[src/rtl/sprite_ctrl.sv]
// sprite_ctrl: per-frame erase / move / redraw sequencer for a square sprite.
// Each frame_tick erases the sprite at its old position (skipped until the
// first draw has happened), applies one step of motion, then draws it at the
// new position, one pixel per cycle.
// Build option: define SPRITE_CTRL_WRAP_EN to make the sprite wrap around the
// screen edges instead of stopping at them.
//
// Handshake: frame_tick is a fire-and-forget pulse with no ready. busy=1 means
// the sequencer is inside a pass; a tick seen while busy is remembered (at
// most one) and starts the next pass as soon as the current one finishes.
module sprite_ctrl #(
   parameter int X_MAX  = 160,
   parameter int Y_MAX  = 120,
   parameter int SIZE   = 16,
   parameter int X_INIT = 72,
   parameter int Y_INIT = 52
) (
   input  logic       clock,
   input  logic       resetn,
   input  logic       frame_tick,
   input  logic       left,
   input  logic       right,
   input  logic       up,
   input  logic       down,
   input  logic [5:0] color_sel,
   output logic [7:0] x0,
   output logic [6:0] y0,
   output logic       undraw,
   output logic [5:0] color_out,
   output logic       plot,
   output logic       busy
);

   // Largest legal top-left coordinates and the last pixel index of a pass.
   localparam logic [7:0] X_LIM    = 8'(X_MAX - SIZE);
   localparam logic [6:0] Y_LIM    = 7'(Y_MAX - SIZE);
   localparam logic [7:0] CNT_LAST = 8'(SIZE * SIZE - 1);
   localparam logic [7:0] X_RST    = 8'(X_INIT);
   localparam logic [6:0] Y_RST    = 7'(Y_INIT);

   typedef enum logic [1:0] {
      IDLE   = 2'd0,
      ERASE  = 2'd1,
      UPDATE = 2'd2,
      DRAW   = 2'd3
   } state_t;

   state_t      state_q;
   logic [7:0]  cnt_q;
   logic [7:0]  x0_q, x_d;
   logic [6:0]  y0_q, y_d;
   logic [5:0]  color_q;
   logic        plot_q, undraw_q, busy_q;
   logic        pending_q, drawn_q;

   // Next position: one step per axis, opposing requests cancel; at an edge
   // the step is either discarded or wrapped to the opposite edge.
   always_comb begin
      x_d = x0_q;
      y_d = y0_q;
      if (right && !left) begin
         if (x0_q < X_LIM) x_d = x0_q + 8'd1;
`ifdef SPRITE_CTRL_WRAP_EN
         else x_d = 8'd0;
`endif
      end else if (left && !right) begin
         if (x0_q > 8'd0) x_d = x0_q - 8'd1;
`ifdef SPRITE_CTRL_WRAP_EN
         else x_d = X_LIM;
`endif
      end
      if (down && !up) begin
         if (y0_q < Y_LIM) y_d = y0_q + 7'd1;
`ifdef SPRITE_CTRL_WRAP_EN
         else y_d = 7'd0;
`endif
      end else if (up && !down) begin
         if (y0_q > 7'd0) y_d = y0_q - 7'd1;
`ifdef SPRITE_CTRL_WRAP_EN
         else y_d = Y_LIM;
`endif
      end
   end

   // Pass sequencer with registered plot/undraw/busy and the one-deep tick queue.
   always_ff @(posedge clock or negedge resetn) begin
      if (!resetn) begin
         state_q   <= IDLE;
         cnt_q     <= 8'd0;
         x0_q      <= X_RST;
         y0_q      <= Y_RST;
         color_q   <= 6'd0;
         plot_q    <= 1'b0;
         undraw_q  <= 1'b0;
         busy_q    <= 1'b0;
         pending_q <= 1'b0;
         drawn_q   <= 1'b0;
      end else begin
         // A tick during a pass (including its last cycle) is queued.
         if (frame_tick && busy_q) pending_q <= 1'b1;
         case (state_q)
            IDLE: begin
               if (frame_tick || pending_q) begin
                  pending_q <= 1'b0;
                  cnt_q     <= 8'd0;
                  busy_q    <= 1'b1;
                  if (drawn_q) begin
                     state_q  <= ERASE;
                     plot_q   <= 1'b1;
                     undraw_q <= 1'b1;
                  end else begin
                     state_q  <= UPDATE;
                     plot_q   <= 1'b0;
                     undraw_q <= 1'b0;
                  end
               end
            end
            ERASE: begin
               cnt_q <= cnt_q + 8'd1;
               if (cnt_q == CNT_LAST) begin
                  state_q  <= UPDATE;
                  cnt_q    <= 8'd0;
                  plot_q   <= 1'b0;
                  undraw_q <= 1'b0;
               end
            end
            UPDATE: begin
               x0_q     <= x_d;
               y0_q     <= y_d;
               color_q  <= color_sel;
               cnt_q    <= 8'd0;
               state_q  <= DRAW;
               plot_q   <= 1'b1;
               undraw_q <= 1'b0;
            end
            DRAW: begin
               cnt_q <= cnt_q + 8'd1;
               if (cnt_q == CNT_LAST) begin
                  state_q <= IDLE;
                  cnt_q   <= 8'd0;
                  plot_q  <= 1'b0;
                  busy_q  <= 1'b0;
                  drawn_q <= 1'b1;
               end
            end
            default: begin
               state_q  <= IDLE;
               plot_q   <= 1'b0;
               undraw_q <= 1'b0;
               busy_q   <= 1'b0;
            end
         endcase
      end
   end

   assign x0        = x0_q;
   assign y0        = y0_q;
   assign undraw    = undraw_q;
   assign color_out = color_q;
   assign plot      = plot_q;
   assign busy      = busy_q;

endmodule

[config.mk]
export PLATFORM = asap7
export DESIGN_NAME = sprite_ctrl
export DESIGN_NICKNAME = d
export VERILOG_FILES = /design/src/rtl/sprite_ctrl.sv
export SDC_FILE = /design/constraint.sdc
export NUM_CORES = 1
export LEC_CHECK = 0
export BUFFER_PORTS_ARGS = -buffer_cell BUFx2_ASAP7_75t_R
export CAP_MARGIN = 20
export CORE_ASPECT_RATIO = 1.2
export CORE_UTILIZATION = 44
export CORNER = TC
export DETAILED_ROUTE_END_ITERATION = 6
export HOLD_SLACK_MARGIN = 2.0
export PLACE_DENSITY = 0.66
export SLEW_MARGIN = 15
export SYNTH_ARGS = -nofsm -noshare
export SYNTH_HDL_FRONTEND = slang
export SYNTH_SLANG_ARGS = --single-unit
export TNS_END_PERCENT = 30
[constraint.sdc]
# times in ps, capacitances in fF
create_clock -name clock -period 380 [get_ports clock]
set_input_delay 57 -clock clock [delete_from_list [all_inputs] [get_ports clock]]
set_output_delay 57 -clock clock [all_outputs]
set_load 1 [all_outputs]
==> qor.json, run 1 <==
{
  "yosysWarnings": 1,
  "hold_slack_ps": 25.4,
  "starting_density_of_the_core_pct": 44.8,
  "dp_hpwl_um": 409,
  "post_dp_cell_area_um2": 36.8,
  "drtIter0Drc": 49,
  "antenna_cells_inserted": 0,
  "yosysTopAreaCellShare_pct": 42.1,
  "critical_path.slowest_cell": "DFFASRHQNx1",
  "setup.worst_path.class": "reg -> out",
  "synth-async-reset-ratio_pct": 100,
  "global_route_wire_length_before_repair_um": 937,
  "netlist.top_cell.by_area": "DFFASRHQNx1",
  "final.period_utilization_pct": 81.8,
  "synth_seq_cells": 35,
  "cts_max_path_buffers": 2,
  "grt_max_degree": 36,
  "insertion_delay_ps": 54,
  "fmax_mhz": 3220,
  "power_leakage_nw": 29.3,
  "num-nets-final": 304,
  "finalWeightedCongestion": 0.531,
  "worstPathMaxFanout": 10,
  "critical_path.endpoint_type": "primary output",
  "finalSetupViolCount": 0,
  "p_sw_share_pct": 32.6,
  "total_power_mw": 0.171,
  "maxCapViolations": 0,
  "cp_top_family": "flip-flops",
  "final_design_area_no_fill_um2": 37.6,
  "fillerInstances": 396,
  "timing.final.hold_violations": 0,
  "layout-area-overhead-vs-synth_pct": 19.1,
  "outcome": "finished, final reports clean",
  "timing.critical_path.arrival_ps": 254,
  "critPathLaunchType": "flop",
  "fin_crit_ps": 311,
  "cts_num_sinks": 35,
  "net_switching_power_of_the_design_mw": 0.0557,
  "grt_use_total_pct": 6.53,
  "layout.cells.non_filler": 358,
  "pre_cts_slack_ps": 37.1,
  "clkTransAtPathRegs_ps": 38,
  "cts_made_buffers": 5,
  "critical-path-max-stage-delay_ps": 101,
  "bufs_and_invs_on_worst_path": 3,
  "power_density_mw_per_mm2": 4550,
  "routedWlPerCell_um": 1.55,
  "io_buffer_count": 36,
  "min-delay-path-class": "in -> async",
  "final_count_of_pins_violating_max_slew": 0,
  "synth_ff_type": "DFFASRHQNx1",
  "first_pass_iters": 4,
  "cts_tree": "built",
  "ioPinCount": 37,
  "postCtsHoldBufs": 0,
  "synth.yosys.seq_area_share_pct": 42.1,
  "slew_headroom_pct": 49.8,
  "root_buffer": "BUFx2",
  "seq_power_share_pct": 47.3,
  "core_region_area_um2": 70.4,
  "finalSetupTns_ps": 0,
  "die_area_um2": 110,
  "post_synth_inst_count": 220,
  "die-height_um": 11.3,
  "chipWidth_um": 9.73,
  "series_of_cell_instances_along_the_critical_path": "BUFx3, INVx1, BUFx2",
  "cp.required_ps": 323,
  "share_clk_of_total_power_pct": 39.1,
  "max_slew.worst_pin.slew_ps": 161,
  "ys_top_cells_by_area": "DFFASRHQNx1, XNOR2x2, INVx1, AO21x1, AND3x1",
  "avgViaCountPerCell": 6.11,
  "setup_repair_after_global_routing_missed_its_margin": "no",
  "timing.clock.skew_ps": 5.85,
  "placed_cells_incl_taps": 350,
  "syn_area_per_cell_um2": 0.143,
  "final_core_util_pct": 53.4,
  "total_number_of_h_tree_levels": 2,
  "post_cts.resized_instances": 0,
  "drc_violations": 0,
  "dr_total_vias": 2186,
  "postCtsSetupBuffers": 0,
  "grt_overflow": 0,
  "first_global_vias": 2069,
  "layout-drive-gt1-share_pct": 32.8,
  "synthesis.area_um2": 31.6,
  "floorplan.rows": 34,
  "worst_slack_ps": 69.3,
  "intPower_mw": 0.115,
  "detail_route.wirelength_um": 556,
  "yosysUniqueCellTypes": 35,
  "combinational_share_of_power_pct": 13.6,
  "max-vdd-ir-drop_uv": 1340,
  "postRouteAntennaNets": 0
}
## sequential cells by signal, indices dropped and copies added, names as in the netlist
name,flops
drawn_q,1
y0,7
busy,1
color_out,6
pending_q,1
undraw,1
x0,8
plot,1
cnt_q,8
state_q,1
## final timing paths
path                         startpoint      endpoint  slack (ps)  depth (start not counted)
setup / recovery                   plot          plot          69                          3
hold / removal                   resetn  color_out[5]          25                          1
setup reg to reg                  y0[0]         y0[4]          74                          6
hold reg to reg                  undraw        undraw          58                          1
max in group asynchronous        resetn         x0[6]         276                          1
min in group clock         color_sel[0]  color_out[0]          29                          3
## metal layers
layer  share of wire [%]  vias up  GRT usage, %  wire [um]
M3                    50      116          13.7        280
M5                   4.3        0          2.43         24
M7                     0        -             0          0
M2                    38     1204          13.8        209
M1                     -      843             -          -
M6                     0        0             0          0
M4                   7.6       23          1.93         42
## cell families after synthesis
| family | share of synthesized area [%] |
|---|---|
| AOI/OAI and AO/OA | 17.3 |
| xor gates and xnor gates | 10.3 |
| adders and majority gates | 1.29 |
| buffers and inverters | 8.32 |
| DFF | 42.1 |
| other | 0.139 |
| and+or+nand+nor | 20.6 |
## synthesized netlist by cell type (3+ instances only)
cell          n
XNOR2x2      14
XNOR2x1       3
BUFx2         5
AND2x2        9
AO21x1       16
AND4x2        4
XOR2x2        3
OAI22x1       3
OR5x1         7
OA211x2       3
OA21x2        8
OR3x1        10
DFFASRHQNx1  35
OR4x1         4
AND3x1       13
AND4x1        4
INVx1        35
OAI21x1       4
NAND2x1      13
AOI211x1      3
## worst register-to-register path, delay by kind of cell (launching register included)
| family | cells | stage delay, ps |
|---|---|---|
| flip-flops | 1 | 91 |
| AND/OR/NAND/NOR | 2 | 82 |
| adder cells (fa/ha/maj) | 1 | 44 |
| XOR/XNOR | 1 | 29 |
| buffers and inverters | 1 | 22 |
| AO/OA/AOI/OAI | 1 | 22 |
## layout by cell type, fill, tap and decap left out, drive strengths merged
master,n
AOI21,2
OA21,8
DFFASRHQN,35
OA22,1
OAI22,3
FA,2
OR2,2
AO21,16
OR5,7
AOI211,3
OAI21,4
XNOR2,17
AO32,2
OA211,3
TIEHI,35
OR3,10
AO221,1
AND4,8
XOR2,3
NOR2,2
AND3,13
OA221,1
AO211,2
AND2,9
BUF,44
OR4,4
INV,39
AND5,1
NAND2,13
## power by group through the flow
| stage | sequential, mW | clock [mW] | combinational [mW] |
|---|---|---|---|
| 3_5_place_dp | 0.0837 | 0 | 0.0231 |
| 4_1_cts | 0.0808 | 0.0681 | 0.0232 |
| 2_1_floorplan | 0.0833 | 0 | 0.0157 |
| 3_3_place_gp | 0.0837 | 0 | 0.0231 |
| 6_report | 0.0809 | 0.0668 | 0.0233 |
| 5_1_grt | 0.0809 | 0.0715 | 0.0247 |
## cell type report
cell class | instances | area, um2 | share of cell area (%)
sequential | 35 | 13.3 | 35.3
timing repair buffer | 38 | 2.80 | 7.45
multi-input combinational | 137 | 15.6 | 41.5
inverter | 37 | 1.65 | 4.38
clock buffer | 6 | 0.569 | 1.51
clock inverter | 2 | 0.175 | 0.465
tie | 35 | 1.53 | 4.07
tap | 68 | 1.98 | 5.28
Power figures use the tool's default switching activity.
==> run 2: changes to the inputs <==
==> constraint.sdc (replaced) <==
# times in ps, capacitances in fF
create_clock -name clock -period 310 [get_ports clock]
set_input_delay 46.5 -clock clock [delete_from_list [all_inputs] [get_ports clock]]
set_output_delay 46.5 -clock clock [all_outputs]
set_load 1 [all_outputs]
==> run 2 against run 1 <==
Compared with the run above:
- clock-buffer cell count unchanged
- die area unchanged
- worst hold slack got worse by 9.9 ps
- final cell count increased by 4.7%
- clock power increased by 25%
- sequential power increased by 22%
- flip-flop and latch count unchanged
- final area increased by 4.0%
- setup slack got worse by 58 ps
- global-route usage about the same
- clock skew decreased by 0.39 ps
- critical path type is now reg -> reg
==> qor.json, run 2 (synthesis gave the netlist of run 1 again) <==
{
  "timing.final.hold_violations": 0,
  "cts_max_path_buffers": 2,
  "max_slew.worst_pin.slew_ps": 161,
  "drc_violations": 0,
  "combinational_share_of_power_pct": 15.0,
  "first_global_vias": 2165,
  "seq_power_share_pct": 46.1,
  "maxCapViolations": 0,
  "cts_tree": "built",
  "grt_use_total_pct": 6.50,
  "layout-drive-gt1-share_pct": 36.5,
  "p_sw_share_pct": 32.7,
  "critPathLaunchType": "flop",
  "fin_crit_ps": 299,
  "final_count_of_pins_violating_max_slew": 0,
  "hold_slack_ps": 15.5,
  "antenna_cells_inserted": 0,
  "drtIter0Drc": 51,
  "finalWeightedCongestion": 0.539,
  "cts_num_sinks": 35,
  "ioPinCount": 37,
  "worstPathMaxFanout": 5,
  "postCtsHoldBufs": 0,
  "global_route_wire_length_before_repair_um": 933,
  "total_number_of_h_tree_levels": 2,
  "critical_path.endpoint_type": "flop",
  "setup_repair_after_global_routing_missed_its_margin": "no",
  "power_leakage_nw": 32.2,
  "num-nets-final": 321,
  "avgViaCountPerCell": 6.01,
  "die_area_um2": 110,
  "dp_hpwl_um": 434,
  "dr_total_vias": 2255,
  "cts_made_buffers": 5,
  "core_region_area_um2": 70.4,
  "intPower_mw": 0.144,
  "timing.critical_path.arrival_ps": 337,
  "cp.required_ps": 348,
  "final.period_utilization_pct": 96.4,
  "final_design_area_no_fill_um2": 39.1,
  "first_pass_iters": 4,
  "detail_route.wirelength_um": 570,
  "routedWlPerCell_um": 1.52,
  "grt_overflow": 0,
  "outcome": "finished, final reports clean",
  "power_density_mw_per_mm2": 5460,
  "timing.clock.skew_ps": 5.46,
  "postCtsSetupBuffers": 0,
  "die-height_um": 11.3,
  "postRouteAntennaNets": 0,
  "finalSetupTns_ps": 0,
  "root_buffer": "BUFx2",
  "fillerInstances": 426,
  "starting_density_of_the_core_pct": 44.8,
  "net_switching_power_of_the_design_mw": 0.0698,
  "post_dp_cell_area_um2": 38.3,
  "floorplan.rows": 34,
  "min-delay-path-class": "in -> async",
  "layout.cells.most_common_list": "BUFx2, INVx1, DFFASRHQNx1, TIEHIx1, BUFx3",
  "layout-area-overhead-vs-synth_pct": 23.8,
  "finalSetupViolCount": 0,
  "setup.worst_path.class": "reg -> reg",
  "chipWidth_um": 9.73,
  "clkTransAtPathRegs_ps": 37,
  "post_cts.resized_instances": 0,
  "share_clk_of_total_power_pct": 39.0,
  "insertion_delay_ps": 53,
  "io_buffer_count": 36,
  "max-vdd-ir-drop_uv": 1780,
  "slew_headroom_pct": 49.6,
  "most_frequent_standard_cell_in_the_layout_excluding_fill_and_tap_cells": "BUFx2",
  "fmax_mhz": 3350,
  "grt_max_degree": 36
}
run 2: changes by cell type in the layout (fill, tap and decap cells not counted):
cell / previous run / this run
INVx4: 2 / 0
INVx3: 0 / 1
BUFx3: 2 / 19
INVx5: 0 / 1
run 2: power groups by stage:
stage | Combinational [mW] | Sequential [mW] | Clock [mW]
after global routing | 0.0337 | 0.0985 | 0.0873
after CTS | 0.0319 | 0.0984 | 0.0846
final | 0.0320 | 0.0984 | 0.0832
after global placement | 0.0318 | 0.102 | 0
after detailed placement | 0.0318 | 0.102 | 0
after floorplan | 0.0192 | 0.102 | 0
run 2: layout make-up:
| cell class | count | area (um2) | share of cell area (%) |
|---|---|---|---|
| Multi-Input combinational cell | 137 | 15.6 | 40.0 |
| Sequential cell | 35 | 13.3 | 34.0 |
| Timing Repair Buffer | 55 | 4.29 | 11.0 |
| Tap cell | 68 | 1.98 | 5.07 |
| Inverter | 37 | 1.65 | 4.22 |
| Tie cell | 35 | 1.53 | 3.92 |
| Clock buffer | 6 | 0.569 | 1.46 |
| Clock inverter | 2 | 0.175 | 0.448 |
run 2: per-stage QoR:
stage          utilization [%]  instances  power [mW]  setup WS (ps)
2_1_floorplan                -        254       0.121           23.1
3_3_place_gp              54.5        367       0.134           17.1
4_1_cts                   55.5        375       0.215           12.9
3_5_place_dp              54.5        367       0.134           12.9
5_1_grt                   55.5        375       0.220           3.26
6_report                  55.5        375       0.213           11.2
run 2: path summary, 6_finish.rpt:
kind / startpoint / end / slack, ps / cells past startpoint
worst max-delay path: y0[0] / y0[4] / 11 / 6
max in group asynchronous: resetn / x0[6] / 216 / 1
worst max register to register: y0[0] / y0[4] / 11 / 6
min in group clock: color_sel[0] / color_out[0] / 18 / 3
worst min register to register: undraw / undraw / 59 / 1
worst min-delay path: resetn / color_out[5] / 16 / 1
run 2: routing by layer:
metal / part of all wire, % / wire length [um] / GRT usage (%)
M7: 0 / 0 / 0
M6: 0 / 0 / 0
M5: 4.7 / 27 / 2.63
M4: 4.9 / 28 / 1.75
M3: 51 / 288 / 13.7
M2: 39 / 225 / 13.7
run 2: worst max-delay path, stage by stage, from the launching register on:
cell and delay (ps):
DFFASRHQNx1 86, FAx1 42, INVx1 21, OR5x1 51
OA21x2 21, OR3x1 30, XNOR2x2 30
==> run 3: changes to the inputs <==
--- a/config.mk
+++ b/config.mk
@@ -7,12 +7,16 @@
 export LEC_CHECK = 0
 export BUFFER_PORTS_ARGS = -buffer_cell BUFx2_ASAP7_75t_R
 export CAP_MARGIN = 20
+export CELL_PAD_IN_SITES_DETAIL_PLACEMENT = 0
+export CELL_PAD_IN_SITES_GLOBAL_PLACEMENT = 1
 export CORE_ASPECT_RATIO = 1.2
 export CORE_UTILIZATION = 44
 export CORNER = TC
+export CTS_BUF_LIST = BUFx4_ASAP7_75t_R BUFx8_ASAP7_75t_R
 export DETAILED_ROUTE_END_ITERATION = 6
+export GPL_ROUTABILITY_DRIVEN = 0
 export HOLD_SLACK_MARGIN = 2.0
-export PLACE_DENSITY = 0.66
+export PLACE_DENSITY_LB_ADDON = 0.1
 export SLEW_MARGIN = 15
 export SYNTH_ARGS = -nofsm -noshare
 export SYNTH_HDL_FRONTEND = slang
==> run 3 against run 2 <==
Compared with the run above:
- critical path type unchanged
- routed wire length decreased by 2.3%
- worst hold slack got worse by 10 ps
- flip-flop and latch count stayed put
- critical path depth stayed put
- utilization decreased by 0.10 points
- global-route usage fell by 0.071 points
- clock skew down 2.4 ps
==> qor.json, run 3 (synthesis gave the netlist of run 1 again) <==
{
  "maxCapViolations": 0,
  "timing.reg2reg.setup_slack_ps": 17,
  "finalSetupTns_ps": 0,
  "cp_top_family": "flip-flops",
  "avgViaCountPerCell": 5.90,
  "starting_density_of_the_core_pct": 44.8,
  "cts_made_buffers": 5,
  "layout.cells.most_common_list": "BUFx2, INVx1, DFFASRHQNx1, TIEHIx1, BUFx3",
  "cp_startpoint": "y0[0]",
  "timing.critical_path.arrival_ps": 332,
  "most_frequent_standard_cell_in_the_layout_excluding_fill_and_tap_cells": "BUFx2",
  "timing.final.hold_violations": 0,
  "worstReg2RegEnd": "y0[4]",
  "critical_path.slowest_cell": "DFFASRHQNx1",
  "final_count_of_pins_violating_max_slew": 0,
  "bufs_and_invs_on_worst_path": 1,
  "first_global_vias": 2024,
  "cts_max_path_buffers": 2,
  "dr_total_vias": 2205,
  "cts_num_sinks": 35,
  "post_cts.resized_instances": 0,
  "drc_violations": 0,
  "global_route_wire_length_before_repair_um": 919,
  "setup.worst_path.class": "reg -> reg",
  "finalSetupViolCount": 0,
  "setup_repair_after_global_routing_missed_its_margin": "no",
  "min-delay-path-class": "in -> async",
  "rr_worst_depth": 6,
  "layout-drive-gt1-share_pct": 36.3,
  "power_density_mw_per_mm2": 5510,
  "num-nets-final": 320,
  "series_of_cell_instances_along_the_critical_path": "FAx1, INVx1, OR5x1, OA21x2, OR3x1, XNOR2x2",
  "die-height_um": 11.3,
  "routedWlPerCell_um": 1.49,
  "worstPathMaxFanout": 6,
  "floorplan.rows": 34,
  "grt_use_total_pct": 6.43,
  "ioPinCount": 37,
  "outcome": "finished, final reports clean",
  "cp.required_ps": 349,
  "critical-path-max-stage-delay_ps": 87,
  "first_pass_iters": 2,
  "chipWidth_um": 9.73,
  "postRouteAntennaNets": 0,
  "final_design_area_no_fill_um2": 39.0,
  "dp_hpwl_um": 429,
  "antenna_cells_inserted": 0,
  "path_depth": 6,
  "crit-reg2reg-launch": "y0[0]",
  "total_number_of_h_tree_levels": 2,
  "crit_path_end": "y0[4]",
  "critical_path.endpoint_type": "flop",
  "fin_crit_ps": 293,
  "timing.clock.skew_ps": 3.04,
  "drtIter0Drc": 42,
  "final.period_utilization_pct": 94.4,
  "core_region_area_um2": 70.4,
  "final_core_util_pct": 55.4,
  "max_slew.worst_pin.slew_ps": 118,
  "critPathLaunchType": "flop",
  "detail_route.wirelength_um": 557,
  "postCtsSetupBuffers": 0,
  "clkTransAtPathRegs_ps": 22,
  "placed_cells_incl_taps": 366,
  "root_buffer": "BUFx4",
  "slew_headroom_pct": 63.2,
  "power_leakage_nw": 32.0,
  "layout-area-overhead-vs-synth_pct": 23.6,
  "cts_tree": "built",
  "insertion_delay_ps": 55,
  "grt_overflow": 0,
  "post_dp_cell_area_um2": 38.2,
  "fmax_mhz": 3420,
  "postCtsHoldBufs": 0,
  "io_buffer_count": 36,
  "layout.cells.non_filler": 374,
  "max-vdd-ir-drop_uv": 2080,
  "die_area_um2": 110,
  "grt_max_degree": 25
}
-- run 3: worst reg2reg max path, stage delays in order (launching register included) --
cell,delay [ps]
DFFASRHQNx1,87
FAx1,40
INVx1,19
OR5x1,50
OA21x2,21
OR3x1,30
XNOR2x2,29
-- run 3: worst min path at each step --
stage                       from           end  cells past startpoint
after floorplan           resetn         x0[3]                      0
after global placement    undraw        undraw                      1
after detailed placement  undraw        undraw                      1
after CTS                 resetn  color_out[0]                      1
after global routing      resetn  color_out[0]                      1
final                     resetn  color_out[0]                      1
-- run 3: metrics by stage --
stage | power [mW] | hold slack [ps] | worst slack [ps]
finish | 0.215 | 5.19 | 17.5
floorplan | 0.121 | 19.8 | 23.1
global placement | 0.134 | 60.5 | 11.7
global route | 0.223 | 6.35 | 10.9
detailed placement | 0.134 | 61.8 | 9.41
CTS | 0.217 | 6.28 | 18.7
-- run 3: where the power goes --
group / internal, mW / switching [mW]
clock: 0.0372 / 0.0467
sequential: 0.0966 / 0.00263
combinational: 0.0144 / 0.0172
-- run 3: per-layer routing --
layer / wire [um] / GRT usage [%] / up-vias
M5: 19 / 2.19 / 0
M4: 33 / 2.00 / 20
M3: 272 / 12.9 / 86
M1: - / - / 875
M2: 231 / 14.4 / 1224
M7: 0 / 0 / -
M6: 0 / 0 / 0
-- run 3: final cells by class --
| cell class | instances | area (um2) |
|---|---|---|
| fillers | 437 | 31.4 |
| multi-input cells | 137 | 15.6 |
| flip-flops and latches | 35 | 13.3 |
| repair buffers | 54 | 4.20 |
| well taps | 68 | 1.98 |
| inverters | 37 | 1.65 |
| tie cells | 35 | 1.53 |
| clock buffers | 6 | 0.612 |
| clock inverters | 2 | 0.146 |
